### src/rtl/burst_seq_ctrl.sv
// burst_seq_ctrl: A -> B x NUM_B -> C sequencer with stall timeout.
// Define BURST_SEQ_SVA_EN to embed handshake assertions.
module burst_seq_ctrl #(
  parameter int NUM_B   = 5,
  parameter int CNT_W   = 4,
  parameter int GAP_MAX = 12
) (
  input  logic             clk,
  input  logic             rst_n,
  input  logic             start,
  input  logic             b_ready,
  input  logic             abort,
  input  logic             err_clr,
  output logic             b_valid,
  output logic             c_out,
  output logic             done,
  output logic             busy,
  output logic             err,
  output logic [CNT_W-1:0] beat_cnt
);

  typedef enum logic [1:0] {
    S_IDLE  = 2'd0,
    S_BURST = 2'd1,
    S_CSTB  = 2'd2,
    S_ERR   = 2'd3
  } state_t;

  localparam logic [CNT_W-1:0] B_LAST = CNT_W'(NUM_B - 1);
  localparam logic [CNT_W-1:0] G_LAST = CNT_W'(GAP_MAX - 1);
  localparam logic [CNT_W-1:0] ONE    = CNT_W'(1);

  state_t           state;
  logic [CNT_W-1:0] stall_cnt;

  always_ff @(posedge clk or negedge rst_n) begin
    if (!rst_n) begin
      state     <= S_IDLE;
      b_valid   <= 1'b0;
      c_out     <= 1'b0;
      done      <= 1'b0;
      busy      <= 1'b0;
      err       <= 1'b0;
      beat_cnt  <= '0;
      stall_cnt <= '0;
    end else begin
      case (state)
        S_IDLE: begin
          if (start) begin
            state     <= S_BURST;
            b_valid   <= 1'b1;
            busy      <= 1'b1;
            beat_cnt  <= '0;
            stall_cnt <= '0;
          end
        end
        S_BURST: begin
          // abort wins over both accept and timeout
          if (abort) begin
            state     <= S_IDLE;
            b_valid   <= 1'b0;
            busy      <= 1'b0;
            beat_cnt  <= '0;
            stall_cnt <= '0;
          end else if (b_ready) begin
            beat_cnt  <= beat_cnt + ONE;
            stall_cnt <= '0;
            if (beat_cnt == B_LAST) begin
              state   <= S_CSTB;
              b_valid <= 1'b0;
              c_out   <= 1'b1;
              done    <= 1'b1;
            end
          end else if (stall_cnt == G_LAST) begin
            state     <= S_ERR;
            b_valid   <= 1'b0;
            busy      <= 1'b0;
            err       <= 1'b1;
            stall_cnt <= stall_cnt + ONE;
          end else begin
            stall_cnt <= stall_cnt + ONE;
          end
        end
        S_CSTB: begin
          state <= S_IDLE;
          c_out <= 1'b0;
          done  <= 1'b0;
          busy  <= 1'b0;
        end
        S_ERR: begin
          if (err_clr) begin
            state <= S_IDLE;
            err   <= 1'b0;
          end
        end
        default: begin
          state   <= S_IDLE;
          b_valid <= 1'b0;
          c_out   <= 1'b0;
          done    <= 1'b0;
          busy    <= 1'b0;
          err     <= 1'b0;
        end
      endcase
    end
  end

`ifdef BURST_SEQ_SVA_EN
  a_start_bv: assert property (@(posedge clk) disable iff (!rst_n)
    (state == S_IDLE && start) |=> b_valid)
    else $error("a_start_bv failed at %0t", $time);

  a_last_c: assert property (@(posedge clk) disable iff (!rst_n)
    (state == S_BURST && b_valid && b_ready && !abort
     && beat_cnt == B_LAST) |=> c_out)
    else $error("a_last_c failed at %0t", $time);

  a_c_once: assert property (@(posedge clk) disable iff (!rst_n)
    c_out |=> !c_out)
    else $error("a_c_once failed at %0t", $time);

  a_stall_hold: assert property (@(posedge clk) disable iff (!rst_n)
    (b_valid && !b_ready && !abort) |=> (b_valid || err))
    else $error("a_stall_hold failed at %0t", $time);
`endif

endmodule

### config.mk
export PLATFORM = asap7
export DESIGN_NAME = burst_seq_ctrl
export DESIGN_NICKNAME = d
export VERILOG_FILES = /design/src/rtl/burst_seq_ctrl.sv
export SDC_FILE = /design/constraint.sdc
export NUM_CORES = 1
export LEC_CHECK = 0
export BUFFER_PORTS_ARGS = -buffer_cell BUFx4_ASAP7_75t_R
export CORE_MARGIN = 1
export CORE_UTILIZATION = 50
export CORNER = WC
export DETAILED_ROUTE_END_ITERATION = 8
export PLACE_DENSITY = 0.76
export SKIP_LAST_GASP = 1
export SLEW_MARGIN = 20
export SYNTH_ARGS = -nofsm -noshare
export SYNTH_HDL_FRONTEND = slang
export SYNTH_SLANG_ARGS = --single-unit
### constraint.sdc
# times in ps, capacitances in fF
create_clock -name clk -period 330 [get_ports clk]
set_input_delay 16.5 -clock clk [delete_from_list [all_inputs] [get_ports clk]]
set_output_delay 16.5 -clock clk [all_outputs]
set_load 5 [all_outputs]
### asap7_excerpts/config.mk
# Excerpt of asap7/config.mk
# The design's config.mk overrides what is set with ?=.
export DONT_USE_CELLS          = *x1p*_ASAP7* *xp*_ASAP7*
export DONT_USE_CELLS          += SDF* ICG*
export IO_PLACER_H             ?= M4
export IO_PLACER_V             ?= M5
export PLACE_DENSITY ?= 0.60
export MIN_ROUTING_LAYER       ?= M2
export MIN_CLK_ROUTING_LAYER   ?= M4
export MAX_ROUTING_LAYER       ?= M7
### asap7_excerpts/tech.lef
# Excerpt of asap7/lef/asap7_tech_1x_201209.lef
LAYER M2
  TYPE ROUTING ;
  DIRECTION HORIZONTAL ;
  WIDTH 0.018 ;
  PITCH 0.045 0.036 ;
END M2
LAYER M3
  TYPE ROUTING ;
  DIRECTION VERTICAL ;
  PITCH 0.036 ;
  WIDTH 0.018 ;
END M3
LAYER M4
  TYPE ROUTING ;
  DIRECTION HORIZONTAL ;
  PITCH 0.048 ;
  WIDTH 0.024 ;
END M4
LAYER M5
  TYPE ROUTING ;
  DIRECTION VERTICAL ;
  PITCH 0.048 ;
  WIDTH 0.024 ;
END M5
LAYER M6
  TYPE ROUTING ;
  DIRECTION HORIZONTAL ;
  PITCH 0.064 ;
  WIDTH 0.032 ;
END M6
LAYER M7
  TYPE ROUTING ;
  DIRECTION VERTICAL ;
  PITCH 0.064 ;
  WIDTH 0.032 ;
  TYPE ROUTING ;
  DIRECTION VERTICAL ;
END M7
# Excerpt of asap7/lef/asap7sc7p5t_28_R_1x_220121a.lef
SITE asap7sc7p5t
  CLASS CORE ;
  SIZE 0.054 BY 0.270 ;
END asap7sc7p5t
### asap7_excerpts/setRC.tcl
# Excerpt of asap7/setRC.tcl
# Resistance in kohm and capacitance in fF, per um of wire. Final timing uses extracted values instead.
set_layer_rc -layer M2 -resistance 4.62311E-02 -capacitance 1.84542E-01
set_layer_rc -layer M3 -resistance 3.63251E-02 -capacitance 1.53955E-01
set_layer_rc -layer M4 -resistance 2.03083E-02 -capacitance 1.89434E-01
set_layer_rc -layer M5 -resistance 1.93005E-02 -capacitance 1.71593E-01
set_layer_rc -layer M6 -resistance 1.18619E-02 -capacitance 1.76146E-01
set_layer_rc -layer M7 -resistance 1.25311E-02 -capacitance 1.47030E-01
set_wire_rc -signal -resistance 3.23151E-02 -capacitance 1.73323E-01
set_wire_rc -clock -resistance 5.13971E-02 -capacitance 1.44549E-01
### asap7_excerpts/cells.lib
/* An excerpt, not the whole library; the values are those that the flow read. Cells: for some kinds
   of gate, the type with the most total area after synthesis of run 1. Some cells of the worst
   setup path after synthesis of run 1 are included. Some of that path's arcs have their delay
   table, with only the index points near the path's slews and loads. Of an arc's conditions, only
   those that set its delay on the path are kept. Units and nominal conditions, the same in each
   file, are given once. Other cells, attributes and tables are omitted. */
/* asap7/lib/NLDM/asap7sc7p5t_AO_RVT_SS_nldm_211120.lib.gz */
library (asap7sc7p5t_AO_RVT_SS_nldm_211120) {
  delay_model : table_lookup;
  capacitive_load_unit (1,ff);
  leakage_power_unit : "1pW";
  time_unit : "1ps";
  voltage_unit : "1V";
  nom_temperature : 100;
  nom_voltage : 0.63;
  operating_conditions (PVT_0P63V_100C) {
    process : 1;
    temperature : 100;
    voltage : 0.63;
  }
  cell (AO21x1_ASAP7_75t_R) {
    area : 0.08748;
    leakage_power () {
      value : 1595.57;
    }
    pin (Y) {
      direction : output;
      function : "(A1 * A2) + (B)";
    }
    pin (A1) {
      direction : input;
      capacitance : 0.514506;
    }
    pin (A2) {
      direction : input;
      capacitance : 0.528252;
    }
    pin (B) {
      direction : input;
      capacitance : 0.529141;
    }
  }
}
/* asap7/lib/NLDM/asap7sc7p5t_INVBUF_RVT_SS_nldm_220122.lib.gz */
library (asap7sc7p5t_INVBUF_RVT_SS_nldm_211120) {
  lu_table_template (delay_template_7x7_x1) {
    variable_1 : input_net_transition;
    variable_2 : total_output_net_capacitance;
  }
  cell (BUFx2_ASAP7_75t_R) {
    area : 0.0729;
    pin (Y) {
      direction : output;
      function : "A";
      timing () {
        related_pin : "A";
        timing_sense : positive_unate;
        timing_type : combinational;
        cell_fall (delay_template_7x7_x1) {
          index_1 ("5, 10, 20, 40");
          index_2 ("2.88, 5.76, 11.52");
          values ( \
            "32.3373, 40.2369, 54.6986", \
            "33.9744, 41.8852, 56.3616", \
            "37.607, 45.5072, 60.0092", \
            "44.6455, 52.5143, 66.8659" \
          );
        }
      }
    }
    pin (A) {
      direction : input;
      capacitance : 0.5065;
    }
  }
  cell (BUFx3_ASAP7_75t_R) {
    area : 0.08748;
    pin (Y) {
      direction : output;
      function : "A";
      timing () {
        related_pin : "A";
        timing_sense : positive_unate;
        timing_type : combinational;
        cell_fall (delay_template_7x7_x1) {
          index_1 ("20, 40, 80");
          index_2 ("2.88, 5.76, 11.52");
          values ( \
            "33.4763, 39.1304, 49.1311", \
            "40.4033, 46.0787, 56.0753", \
            "51.3206, 57.2445, 67.4644" \
          );
        }
      }
    }
    pin (A) {
      direction : input;
      capacitance : 0.587707;
    }
  }
  cell (INVx1_ASAP7_75t_R) {
    area : 0.04374;
    leakage_power () {
      value : 707.158;
    }
    pin (Y) {
      direction : output;
      function : "!A";
    }
    pin (A) {
      direction : input;
      capacitance : 0.578766;
    }
  }
}
/* asap7/lib/NLDM/asap7sc7p5t_OA_RVT_SS_nldm_211120.lib.gz */
library (asap7sc7p5t_OA_RVT_SS_nldm_211120) {
  lu_table_template (delay_template_7x7_x1) {
    variable_1 : input_net_transition;
    variable_2 : total_output_net_capacitance;
  }
  cell (OA22x2_ASAP7_75t_R) {
    area : 0.1458;
    pin (Y) {
      direction : output;
      function : "(A1 * B1) + (A1 * B2) + (A2 * B1) + (A2 * B2)";
      timing () {
        related_pin : "A2";
        timing_sense : positive_unate;
        timing_type : combinational;
        when : "(!A1 * B1 * !B2)";
        cell_rise (delay_template_7x7_x1) {
          index_1 ("20, 40, 80, 160");
          index_2 ("1.44, 2.88, 5.76");
          values ( \
            "35.5877, 41.3911, 51.5095", \
            "42.2757, 48.0093, 58.0751", \
            "52.5801, 58.4769, 68.7488", \
            "66.8681, 73.008, 83.3895" \
          );
        }
      }
    }
    pin (A1) {
      direction : input;
      capacitance : 0.505509;
    }
    pin (A2) {
      direction : input;
      capacitance : 0.543659;
    }
    pin (B1) {
      direction : input;
      capacitance : 0.46075;
    }
    pin (B2) {
      direction : input;
      capacitance : 0.51334;
    }
  }
  cell (OAI21x1_ASAP7_75t_R) {
    area : 0.11664;
    leakage_power () {
      value : 1909.21;
    }
    pin (Y) {
      direction : output;
      function : "(!A1 * !A2) + (!B)";
    }
    pin (A1) {
      direction : input;
      capacitance : 1.02824;
    }
    pin (A2) {
      direction : input;
      capacitance : 0.874367;
    }
    pin (B) {
      direction : input;
      capacitance : 1.16756;
    }
  }
}
/* asap7/lib/NLDM/asap7sc7p5t_SEQ_RVT_SS_nldm_220123.lib */
library (asap7sc7p5t_SEQ_RVT_SS_nldm_220123) {
  lu_table_template (delay_template_7x7) {
    variable_1 : input_net_transition;
    variable_2 : total_output_net_capacitance;
  }
  cell (DFFASRHQNx1_ASAP7_75t_R) {
    area : 0.37908;
    leakage_power () {
      value : 4004.39;
    }
    pin (QN) {
      direction : output;
      function : "IQN";
      timing () {
        related_pin : "CLK";
        timing_sense : non_unate;
        timing_type : rising_edge;
        cell_fall (delay_template_7x7) {
          index_1 ("5, 10");
          index_2 ("0.72, 1.44, 2.88");
          values ( \
            "80.3453, 89.6984, 103.894", \
            "82.1774, 91.5516, 105.75" \
          );
        }
      }
    }
    pin (CLK) {
      direction : input;
      capacitance : 0.433982;
    }
    pin (D) {
      direction : input;
      capacitance : 0.527811;
    }
    pin (RESETN) {
      direction : input;
      capacitance : 0.704025;
    }
    pin (SETN) {
      direction : input;
      capacitance : 1.02641;
    }
    ff (IQN,IQNN) {
      clear : "!SETN";
      clocked_on : "CLK";
      next_state : "!D";
      preset : "!RESETN";
    }
  }
}
/* asap7/lib/NLDM/asap7sc7p5t_SIMPLE_RVT_SS_nldm_211120.lib.gz */
library (asap7sc7p5t_SIMPLE_RVT_SS_nldm_211120) {
  lu_table_template (delay_template_7x7_x1) {
    variable_1 : input_net_transition;
    variable_2 : total_output_net_capacitance;
  }
  cell (NOR3x1_ASAP7_75t_R) {
    area : 0.16038;
    pin (Y) {
      direction : output;
      function : "(!A * !B * !C)";
      timing () {
        related_pin : "A";
        timing_sense : negative_unate;
        timing_type : combinational;
        cell_rise (delay_template_7x7_x1) {
          index_1 ("20, 40");
          index_2 ("1.44, 2.88, 5.76");
          values ( \
            "22.2951, 31.8136, 50.4361", \
            "27.4077, 37.4939, 56.0092" \
          );
        }
      }
    }
    pin (A) {
      direction : input;
      capacitance : 1.23665;
    }
    pin (B) {
      direction : input;
      capacitance : 1.19875;
    }
    pin (C) {
      direction : input;
      capacitance : 1.15363;
    }
  }
  cell (OR3x1_ASAP7_75t_R) {
    area : 0.08748;
    pin (Y) {
      direction : output;
      function : "(A) + (B) + (C)";
      timing () {
        related_pin : "B";
        timing_sense : positive_unate;
        timing_type : combinational;
        cell_fall (delay_template_7x7_x1) {
          index_1 ("10, 20, 40");
          index_2 ("0.72, 1.44");
          values ( \
            "43.5176, 49.032", \
            "45.6194, 51.1394", \
            "49.9718, 55.5064" \
          );
        }
      }
    }
    pin (A) {
      direction : input;
      capacitance : 0.549179;
    }
    pin (B) {
      direction : input;
      capacitance : 0.510903;
    }
    pin (C) {
      direction : input;
      capacitance : 0.511424;
    }
  }
}
# ---- Yosys cells after proc, flatten, opt, wreduce, memory -nomap -nowiden
# Index checks and enable logic that the tools add are counted.
dict set report word_totals {
  regBits 14
  latchBits 0
  ramBits 0
  rom_bits 0
  output_inout_bits 9
  word_cells 70
  n_memories 0
}
dict set report op_classes {
  add_sub_neg 2
  n_mul 0
  n_div 0
  magnitude_cmp 0
  eq_ne 17
  shifts 0
  muxes 32
  bitwise 0
  n_reduce_logical 12
}
# op n
set ops {}
lappend ops {{$mux W4} 5}
lappend ops {{$pmux W4 S2} 2}
lappend ops {{$reduce_and A4 Y1} 4}
lappend ops {{$mux W1} 14}
lappend ops {{$ne A2 B2 Y1 const B} 7}
lappend ops {{$mux W2} 6}
lappend ops {{$ne A3 B3 Y1 const B} 3}
lappend ops {{$add A4 B1 Y4 const B} 2}
lappend ops {{$ne A4 B4 Y1 const B} 2}
lappend ops {{$pmux W2 S4} 1}
lappend ops {{$pmux W1 S2} 3}
lappend ops {{$reduce_bool A2 Y1} 3}
lappend ops {{$reduce_and A5 Y1} 1}
lappend ops {{$eq A2 B2 Y1 const B} 2}
lappend ops {{$eq A4 B3 Y1 const B} 1}
lappend ops {{$eq A4 B4 Y1 const B} 1}
lappend ops {{$pmux W1 S3} 1}
lappend ops {{$reduce_and A3 Y1} 1}
lappend ops {{$reduce_bool A3 Y1} 1}
lappend ops {{$eq A2 B1 Y1 const B} 1}
lappend ops {{$logic_not A2 Y1} 1}
lappend ops {{$reduce_and A2 Y1} 1}

# ---- Depth between registers and ports, before layout
# Gate-level depths: netlist of run 1.
dict set report depth {
  ltp_word 5
  ltp_mapped 7
  mapped_depth_nobuf 4
}

# ---- Least setup slack after synthesis of run 1
# Ideal clock, no wire load.
dict set report synth_path {
  kind {flip-flop to flip-flop}
  startpoint {reg state[0]}
  endpoint {reg b_valid}
  setup_time_ps 34.4
  arrival_time_ps 297.2
  required_ps 295.6
  slack_ps -1.6
  path_stages_with_launch 6
  path_buffers 2
  synth_period_minus_slack_ps 331.6
  path_cell_list {DFFASRHQNx1 > BUFx3 > OR3x1 > BUFx2 > NOR3x1 > OA22x2}
}
dict set report synth_via {
  elab_chain_cells 3
  elab_cells_between_ends 8
}
# element line_no
set synth_lines {}
lappend synth_lines {{start, declared} 33} ;# state_t state;
lappend synth_lines {{start signal, assigned} 38} ;# state <= S_IDLE;
lappend synth_lines {{start signal, assigned} 50} ;# state <= S_BURST;
lappend synth_lines {{start signal, assigned} 60} ;# state <= S_IDLE;
lappend synth_lines {{$eq A2 B1 Y1 or $logic_not A2 Y1 (tied branches)} 47} ;# case (state)
lappend synth_lines {{$ne A4 B4 Y1 (no source line), or another cell as far along} -}
lappend synth_lines {{$reduce_and A4 Y1 (no source line)} -}
lappend synth_lines {{end signal, assigned} 51} ;# b_valid <= 1'b1;
lappend synth_lines {{end signal, assigned} 61} ;# b_valid <= 1'b0;
lappend synth_lines {{end signal, assigned} 70} ;# b_valid <= 1'b0;
lappend synth_lines {{end, declared} 14} ;# output logic b_valid,
# Parallel ways exist; a longest one is shown, timed or not.
# A chain may end at the register's enable or synchronous reset.

# ---- Worst setup path in the final report of run 1
dict set report layout_path {
  startpoint {reg state[0]}
  endpoint {reg beat_cnt[1]}
}
dict set report layout_via {
  elab_chain_cells 3
  elab_cells_between_ends 7
}
# element line_no
set layout_lines {}
lappend layout_lines {{$eq A2 B1 Y1 or $logic_not A2 Y1 (tied branches)} 47}
lappend layout_lines {{$ne A3 B3 Y1 (no source line), or another cell as far along} -}
lappend layout_lines {{$reduce_and A3 Y1 (no source line)} -}
lappend layout_lines {{end signal, assigned} 66} ;# beat_cnt <= beat_cnt + ONE;
lappend layout_lines {{end, declared} 19} ;# output logic [CNT_W-1:0] beat_cnt
# Parallel ways exist; a longest one is shown, timed or not.

# ---- The excerpt's cells in the synthesized netlist of run 1
# cell_type n total_area_um2
set synth_cells_by_type {}
lappend synth_cells_by_type {DFFASRHQNx1 14 5.307}
lappend synth_cells_by_type {AO21x1 10 0.875}
lappend synth_cells_by_type {OAI21x1 5 0.583}
lappend synth_cells_by_type {INVx1 13 0.569}
lappend synth_cells_by_type {OR3x1 4 0.350}
lappend synth_cells_by_type {BUFx3 2 0.175}
lappend synth_cells_by_type {NOR3x1 1 0.160}
lappend synth_cells_by_type {BUFx2 2 0.146}
lappend synth_cells_by_type {OA22x2 1 0.146}
lappend synth_cells_by_type {{other types (21)} 39 4.243}
lappend synth_cells_by_type {total 91 12.553}

# ---- Slew, load and delay along the worst setup path after synthesis of run 1
# Ideal clock, no wire load.
dict set report synth_path_start {
  kind {flip-flop to flip-flop}
  launch_clk_at_ps 0.0
}
# cell_type arc edge_in_out input_slew_ps load_fF arc_delay_ps
set synth_arcs {}
lappend synth_arcs {DFFASRHQNx1 CLK->QN rise->fall 0.0 1.97 93.0}
lappend synth_arcs {BUFx3 A->Y fall->fall 50.4 5.47 48.4}
lappend synth_arcs {OR3x1 B->Y fall->fall 26.4 0.51 45.4}
lappend synth_arcs {BUFx2 A->Y fall->fall 16.8 4.96 42.1}
lappend synth_arcs {NOR3x1 A->Y fall->rise 31.7 1.97 28.9}
lappend synth_arcs {OA22x2 A2->Y rise->rise 42.8 0.53 39.4}
dict set report synth_path_end {
  arrival_time_ps 297.2
  required_ps 295.6
  slack_ps -1.6
}

==> results.json, run 1 <==
{
  "arrival_ps": 383,
  "cp-end-kind": "register",
  "track_usage": 0.0653,
  "crit_type": "register to register",
  "die_w_um": 7.01,
  "yosysSeqAreaShare": 0.423,
  "post_drt_wl_per_cell_um": 1.48,
  "syn_avg_cell_area_um2": 0.138,
  "critical_path_required_ps": 387,
  "root_buffer": "BUFx2",
  "tritoncts": "built",
  "drtIter0Drc": 34,
  "routed_wl_um": 248,
  "first_global_vias": 950,
  "netlist_instances": 91,
  "whs_ps": 4.03,
  "vias_per_cell": 5.96,
  "diodes": 0,
  "rows": 18,
  "area.growth.synth_to_final_pct": 32.3,
  "gp_congestion": 0.499,
  "critPathLaunchType": "register",
  "slew_violations": 0,
  "pwr_density_cell_nw_per_um2": 12600,
  "h-tree-depth": 1,
  "max_stage_delay_ps": 111,
  "final_util": 0.688,
  "die_y_um": 7.01,
  "cts_made_buffers": 3,
  "grt_pass1_wl_um": 414,
  "clkLatencyLatePin_ps": 61,
  "vias": 1002,
  "crit_fanout": 5,
  "skew_ps": 4.20,
  "nets": 140,
  "coreArea_um2": 24.1,
  "finalPower_mw": 0.209,
  "final-setup-viol-count": 0,
  "hold_viol": 0,
  "max_freq_mhz": 3070,
  "clock_path_buffers": 2,
  "syn_area_um2": 12.6,
  "fin_crit_ps": 326,
  "rsz0062_at_grt": "yes",
  "grt_max_degree": 15,
  "slew_headroom": 0.695,
  "synth.distinct_cells": 30,
  "wl_m3_um": 123,
  "m2_length_um": 97,
  "drtPass1Iterations": 2,
  "cts.sinks": 14,
  "cap_violations": 0,
  "start_util": 0.520,
  "final_cell_mix": "BUFx2, DFFASRHQNx1, TIEHIx1, BUFx4, INVx1",
  "io-pin-count": 15,
  "path_clk_slew_ps": 37,
  "die-area_um2": 49.1,
  "outcome": "finished, final reports clean",
  "crit_slowest_cell": "DFFASRHQNx1",
  "path_cells": "BUFx3 -> AO221x2 -> BUFx3 -> AO21x1 -> AO21x1",
  "p_leak_nw": 185,
  "overflow": 0,
  "tightest_slew_ps": 97.7,
  "dr_wl_m4_um": 21,
  "irDropWorstVdd_mv": 5.25,
  "layout_commonest_cell": "BUFx2",
  "synth-seq-cells": 14,
  "hp-class": "input pin to register",
  "ant_nets": 0,
  "portBuffers": 14,
  "finalCritPeriodShare": 0.988,
  "route.detailed.drc": 0,
  "place_hpwl_um": 190,
  "ys_warn_count": 1,
  "drive_gt1_frac": 0.432
}
-- synthesized netlist by cell type --
master,n,share of area
AND4x1,1,0.0081
OA21x2,4,0.033
BUFx12f,1,0.021
XNOR2x2,1,0.013
BUFx3,2,0.014
AND3x1,2,0.014
NOR3x1,1,0.013
OR2x4,1,0.0093
NAND2x1,2,0.014
OAI21x1,5,0.046
BUFx2,2,0.012
OR3x1,4,0.028
AND5x1,3,0.028
AO32x1,1,0.0093
OA211x2,2,0.019
INVx1,13,0.045
BUFx6f,1,0.012
OA22x2,1,0.012
AO21x1,10,0.070
INVx2,2,0.0093
NOR2x1,4,0.028
AND2x2,5,0.035
OR4x2,1,0.0093
DFFASRHQNx1,14,0.42
OA31x2,1,0.017
INVx6,1,0.0093
AO221x1,1,0.012
OR4x1,3,0.024
TIEHIx1,1,0.0035
AOI22x1,1,0.012
-- metrics by stage --
stage,area (um2),cells,setup TNS [ps],setup WS (ps)
finish,16.6,168,0,4.11
global route,16.6,168,-5.03,-3.09
CTS,16.4,168,-0.317,-0.208
detailed placement,15.8,161,-12.8,-11.8
global placement,15.8,161,-3.92,-3.92
floorplan,13.1,104,0,0.810
-- flip-flops by register name, summed over array words and instances, names as in the netlist --
register and flops:
state 2, done 1, b_valid 1, busy 1, stall_cnt 4, err 1
beat_cnt 4
-- repair_timing --
item | in CTS | in global routing
setup endpoints to repair | 4 | 3
pin swaps | 0 | 3
endpoints found under the hold margin | 14 | 0
hold buffers | 2 | 0
gates resized for setup | 2 | 5
setup buffers | 2 | 0
-- kinds of logic (layout without fill, tap and decap cells) --
kind of cell / count (synthesis) / count (layout) / synth area share
AOI/OAI and AO/OA: 26 / 26 / 0.229
xor gates and xnor gates: 1 / 1 / 0.0128
buffers and inverters: 22 / 50 / 0.122
DFF: 14 / 14 / 0.423
other: 1 / 14 / 0.00348
and+or+nand+nor: 27 / 27 / 0.210
-- worst max-delay path: cells and delay by family, from the launching register on --
kind | cells | cell delay [ps]
flops | 1 | 111
buf+inv | 2 | 79
compound gates | 3 | 131
-- final timing paths --
path / from / to / slack [ps] / cells after the start
setup reg to reg: state[0] / beat_cnt[1] / 4 / 5
hold / removal: abort / busy / 4 / 3
setup / recovery: state[0] / beat_cnt[1] / 4 / 5
max in group asynchronous: rst_n / beat_cnt[3] / 289 / 3
hold reg to reg: done / done / 105 / 2
min in group asynchronous: rst_n / stall_cnt[3] / 10 / 3
-- area by class of cell --
cell class | instances | area [um2]
clock buffer | 3 | 0.219
timing repair buffer | 31 | 2.73
tap | 36 | 1.05
sequential | 14 | 5.31
tie | 14 | 0.612
fill | 129 | 7.54
multi-input combinational | 54 | 5.88
inverter | 16 | 0.816
-- where the power goes --
part / leakage, nW / switching (mW) / internal, mW / total (mW)
combinational: 154 / 0.0646 / 0.0657 / 0.130
sequential: 28.4 / 0.00999 / 0.0495 / 0.0595
clock: 2.83 / 0.0118 / 0.00732 / 0.0192
total: 185 / 0.0864 / 0.122 / 0.209
-- metal layers --
metal	up-vias	part of all wire	GRT usage
M1	379	-	-
M2	571	0.39	0.143
M3	44	0.50	0.133
M4	8	0.085	0.0227
M5	0	0.024	0.0215
M6	0	0	0
M7	-	0	0
No activity file was read; power rests on OpenSTA's default activity.
==> inputs of run 2 (changes only) <==
==> constraint.sdc (replaced) <==
# times in ps, capacitances in fF
create_clock -name clk -period 290 [get_ports clk]
set_input_delay 14.5 -clock clk [delete_from_list [all_inputs] [get_ports clk]]
set_output_delay 14.5 -clock clk [all_outputs]
set_load 5 [all_outputs]
==> run 2 against run 1 <==
The flow now finishes with violations (negative setup slack). Sequential share of layout area decreased by 2.9 points. Count of clock-buffer cells in the layout is the same. Via count grew 5.1%. Wire length is 5.6% higher. Critical path type unchanged. Largest cell class unchanged. Critical endpoint is now stall_cnt[1].
==> results.json, run 2 (same netlist as run 1, synthesis figures left out) <==
{
  "outcome": "finished, violations left",
  "violations": "negative setup slack",
  "cp-end-kind": "register",
  "path_cells": "BUFx3 -> INVx2 -> OA211x2 -> XNOR2x2 -> AND2x2",
  "tritoncts": "built",
  "die-area_um2": 49.1,
  "gp_congestion": 0.506,
  "whs_ps": 4.37,
  "start_util": 0.520,
  "die_y_um": 7.01,
  "track_usage": 0.0702,
  "skew_ps": 4.29,
  "portBuffers": 14,
  "io-pin-count": 15,
  "dr_wl_m4_um": 29,
  "post_drt_wl_per_cell_um": 1.43,
  "wl_m3_um": 130,
  "overflow": 0,
  "r2r_cells": 5,
  "first_global_vias": 1005,
  "routed_wl_um": 262,
  "clock_path_buffers": 2,
  "hold_viol": 0,
  "irDropWorstVdd_mv": 8.39,
  "crit_type": "register to register",
  "max_stage_delay_ps": 110,
  "coreArea_um2": 24.1,
  "crit_slowest_cell": "DFFASRHQNx1",
  "layout_commonest_cell": "BUFx2",
  "critPathLaunchType": "register",
  "die_w_um": 7.01,
  "dp.cells": 171,
  "cap_violations": 0,
  "final-setup-viol-count": 14,
  "hp-class": "input pin to asynchronous set/reset pin",
  "drive_gt1_frac": 0.503,
  "vias_per_cell": 5.75,
  "route.detailed.drc": 0,
  "grt_max_degree": 15,
  "drtPass1Iterations": 3,
  "slew_violations": 0,
  "tightest_slew_ps": 95.5,
  "max_freq_mhz": 3070,
  "fin_cells": 183,
  "root_buffer": "BUFx2",
  "grt_pass1_wl_um": 444,
  "drtIter0Drc": 28,
  "final_cell_mix": "BUFx2, DFFASRHQNx1, TIEHIx1",
  "cts_made_buffers": 3,
  "diodes": 0,
  "ant_nets": 0,
  "m2_length_um": 95,
  "rsz0062_at_grt": "yes",
  "slew_headroom": 0.701,
  "arrival_ps": 362,
  "vias": 1053,
  "finalCritPeriodShare": 1.12,
  "h-tree-depth": 1,
  "place_hpwl_um": 194,
  "path_clk_slew_ps": 39,
  "p_leak_nw": 223,
  "area.growth.synth_to_final_pct": 45.5,
  "clkLatencyLatePin_ps": 63,
  "nets": 155,
  "crit_fanout": 4,
  "critical_path_required_ps": 326,
  "fin_crit_ps": 326,
  "pwr_density_cell_nw_per_um2": 14600,
  "setup_ws_ps": -36.0,
  "cts.sinks": 14,
  "rows": 18,
  "reg_top3": "beat_cnt (4), stall_cnt (4), state (2)"
}
-- run 2: changes by cell type in the layout (fill, tap and decap cells not counted), sizes merged --
| cell | before | now |
|---|---|---|
| BUF | 34 | 49 |
-- run 2: repair_timing --
action | CTS | global route
endpoints found under the setup margin | 15 | 18
pin swaps | 9 | 4
setup buffers | 4 | 1
resized for setup | 14 | 5
hold buffers | 4 | 0
hold endpoints to repair | 17 | 0
-- run 2: final cells by class --
class                      instances  area [um2]
timing repair buffer              46        4.21
sequential                        14        5.31
tap                               36        1.05
tie                               14       0.612
multi-input combinational         54        5.99
clock buffer                       3       0.219
fill                             127        5.88
inverter                          16       0.875
-- run 2: report_power, final --
group          leakage, nW  internal (mW)  switching (mW)  total (mW)
Sequential            28.4         0.0562         0.00982      0.0661
Clock                 2.83        0.00833          0.0142      0.0225
Combinational          192         0.0949          0.0834       0.178
-- run 2: layer usage --
layer  vias to the layer above  GRT usage  part of all wire
M3                          70      0.148              0.50
M2                         565      0.141              0.36
M1                         409          -                 -
M6                           0          0                 0
M4                           9     0.0253              0.11
M7                           -          0                 0
M5                           0     0.0284             0.031
-- run 2: worst max-delay path, delay by kind of cell (launching register included) --
kind	cells	cell delay (ps)
buffers and inverters	2	58
AO/OA/AOI/OAI	1	55
flip-flops	1	110
AND/OR/NAND/NOR	1	28
XOR/XNOR	1	47
-- run 2: path summary, 6_finish.rpt --
path                          start           end  slack (ps)
hold reg to reg                done          done         104
setup reg to reg           state[0]  stall_cnt[1]         -36
min in group clk            err_clr      state[1]          21
max in group asynchronous     rst_n  stall_cnt[1]         253
hold / removal                rst_n   beat_cnt[3]           4
setup / recovery           state[0]  stall_cnt[1]         -36
-- run 2: through the flow --
step | utilization | total power, mW | cell area (um2) | setup TNS, ps | setup WS [ps]
after floorplan | - | 0.183 | 13.4 | -226 | -37.5
after global placement | 0.702 | 0.220 | 16.9 | -273 | -34.4
after detailed placement | 0.702 | 0.221 | 16.9 | -286 | -39.0
after CTS | 0.749 | 0.261 | 18.1 | -228 | -30.3
after global routing | 0.757 | 0.276 | 18.3 | -417 | -41.5
final | 0.757 | 0.267 | 18.3 | -335 | -36.0
==> inputs of run 3 (changes only) <==
--- a/config.mk
+++ b/config.mk
@@ -10,7 +10,7 @@
 export CORE_UTILIZATION = 50
 export CORNER = WC
 export DETAILED_ROUTE_END_ITERATION = 8
-export PLACE_DENSITY = 0.76
+export PLACE_DENSITY = 0.87
 export SKIP_LAST_GASP = 1
 export SLEW_MARGIN = 20
 export SYNTH_ARGS = -nofsm -noshare
==> run 3 against run 2 <==
The run still ends with negative setup slack unresolved. Final cell count grew 2.7%. Sequential power grew 2%. Worst setup slack lost 6.2 ps. Critical path depth shrank 1. Global-route usage grew 0.99 points. Clock skew grew 0.42 ps.
==> results.json, run 3 (same netlist as run 1, synthesis figures left out) <==
{
  "finalCritPeriodShare": 1.15,
  "cp-end-kind": "register",
  "cap_violations": 0,
  "grt_max_degree": 15,
  "io-pin-count": 15,
  "clkLatencyLatePin_ps": 64,
  "grt_pass1_wl_um": 502,
  "area.growth.synth_to_final_pct": 51.8,
  "internal_power_mw": 0.173,
  "layout_commonest_cell": "BUFx2",
  "final-setup-viol-count": 14,
  "vias_per_cell": 5.72,
  "overflow": 0,
  "clkPwrFrac": 0.113,
  "slew_headroom": 0.705,
  "r2r_slack_ps": -42,
  "pwr_density_cell_nw_per_um2": 15100,
  "routed_wl_um": 296,
  "crit_family": "flip-flops",
  "switching_share": 0.396,
  "crit_type": "register to register",
  "vias": 1076,
  "seq_power_share": 0.235,
  "rows": 18,
  "outcome": "finished, violations left",
  "violations": "negative setup slack",
  "post_drt_wl_per_cell_um": 1.57,
  "arrival_ps": 375,
  "crit_slowest_cell": "DFFASRHQNx1",
  "route.detailed.drc": 0,
  "portBuffers": 14,
  "setup_ws_ps": -42.3,
  "coreArea_um2": 24.1,
  "critPathLaunchType": "register",
  "fin_crit_ps": 332,
  "place_hpwl_um": 211,
  "drtPass1Iterations": 3,
  "max_freq_mhz": 3010,
  "tritoncts": "built",
  "h-tree-depth": 1,
  "crit_fanout": 5,
  "reg_top3": "beat_cnt (4), stall_cnt (4), state (2)",
  "skew_ps": 4.70,
  "tns_ps": -401,
  "path_cells": "BUFx3 -> OR3x2 -> NOR3x1 -> OA22x2",
  "drtIter0Drc": 18,
  "slew_violations": 0,
  "final_cell_mix": "BUFx2, DFFASRHQNx1, TIEHIx1",
  "p_leak_nw": 240,
  "gp_congestion": 0.517,
  "path_clk_slew_ps": 42,
  "hold_viol": 0,
  "irDropWorstVdd_mv": 6.04,
  "clock_path_buffers": 2,
  "root_buffer": "BUFx2",
  "die-area_um2": 49.1,
  "critical_path_required_ps": 332,
  "nets": 159,
  "die_w_um": 7.01,
  "rsz0062_at_grt": "yes",
  "switchingPower_mw": 0.113,
  "crit_buf_inv": 1,
  "whs_ps": 4.34,
  "cts_made_buffers": 3,
  "first_global_vias": 1107,
  "cts.sinks": 14,
  "hp-class": "input pin to asynchronous set/reset pin",
  "start_util": 0.520,
  "diodes": 0,
  "die_y_um": 7.01,
  "pwr-share-comb": 0.651,
  "track_usage": 0.0801,
  "max_stage_delay_ps": 122,
  "drive_gt1_frac": 0.539,
  "ant_nets": 0,
  "tightest_slew_ps": 94.3
}
## run 3: layer usage
layer | vias to the layer above | routed length (um) | GRT usage
M7 | - | 0 | 0
M6 | 0 | 0 | 0
M5 | 0 | 7 | 0.0250
M4 | 10 | 25 | 0.0253
M3 | 57 | 169 | 0.188
M2 | 591 | 92 | 0.149
M1 | 418 | - | -
## run 3: area by class of cell
class | count | area, um2
Clock buffer | 4 | 0.394
Fill cell | 117 | 5.09
Inverter | 16 | 0.933
Multi-Input combinational cell | 54 | 6.17
Sequential cell | 14 | 5.31
Tap cell | 36 | 1.05
Tie cell | 14 | 0.612
Timing Repair Buffer | 50 | 4.59
## run 3: power by group through the flow
stage	Sequential, mW	Combinational (mW)	Clock [mW]
after global placement	0.0673	0.151	0
after detailed placement	0.0680	0.154	0
after global routing	0.0685	0.193	0.0340
after CTS	0.0673	0.181	0.0326
final	0.0675	0.187	0.0325
after floorplan	0.0684	0.114	0
## run 3: what timing repair did
action | CTS | global route
hold endpoints to repair | 18 | 0
hold buffers | 5 | 0
pin swaps | 12 | 12
setup endpoints to repair | 15 | 18
setup buffers | 7 | 3
gates resized for setup | 19 | 7
## run 3: final timing paths
path | start | endpoint | depth (start not counted)
worst max-delay path | state[0] | b_valid | 4
worst min-delay path | rst_n | b_valid | 3
min in group clk | err_clr | state[1] | 4
max in group asynchronous | rst_n | beat_cnt[0] | 3
worst max register to register | state[0] | b_valid | 4
worst min register to register | done | done | 2
## run 3: metrics by stage
step / cells / area (um2) / setup slack (ps) / power, mW / utilization
global placement: 170 / 16.9 / -41.9 / 0.218 / 0.699
CTS: 186 / 18.8 / -37.2 / 0.281 / 0.778
detailed placement: 170 / 16.9 / -49.5 / 0.222 / 0.699
floorplan: 104 / 13.4 / -37.5 / 0.183 / -
global route: 188 / 19.1 / -46.6 / 0.296 / 0.789
finish: 188 / 19.1 / -42.3 / 0.287 / 0.789
## run 3: tightest hold or removal path, delay by kind of cell
kind / cells / cell delay, ps
buffers and inverters: 3 / 106
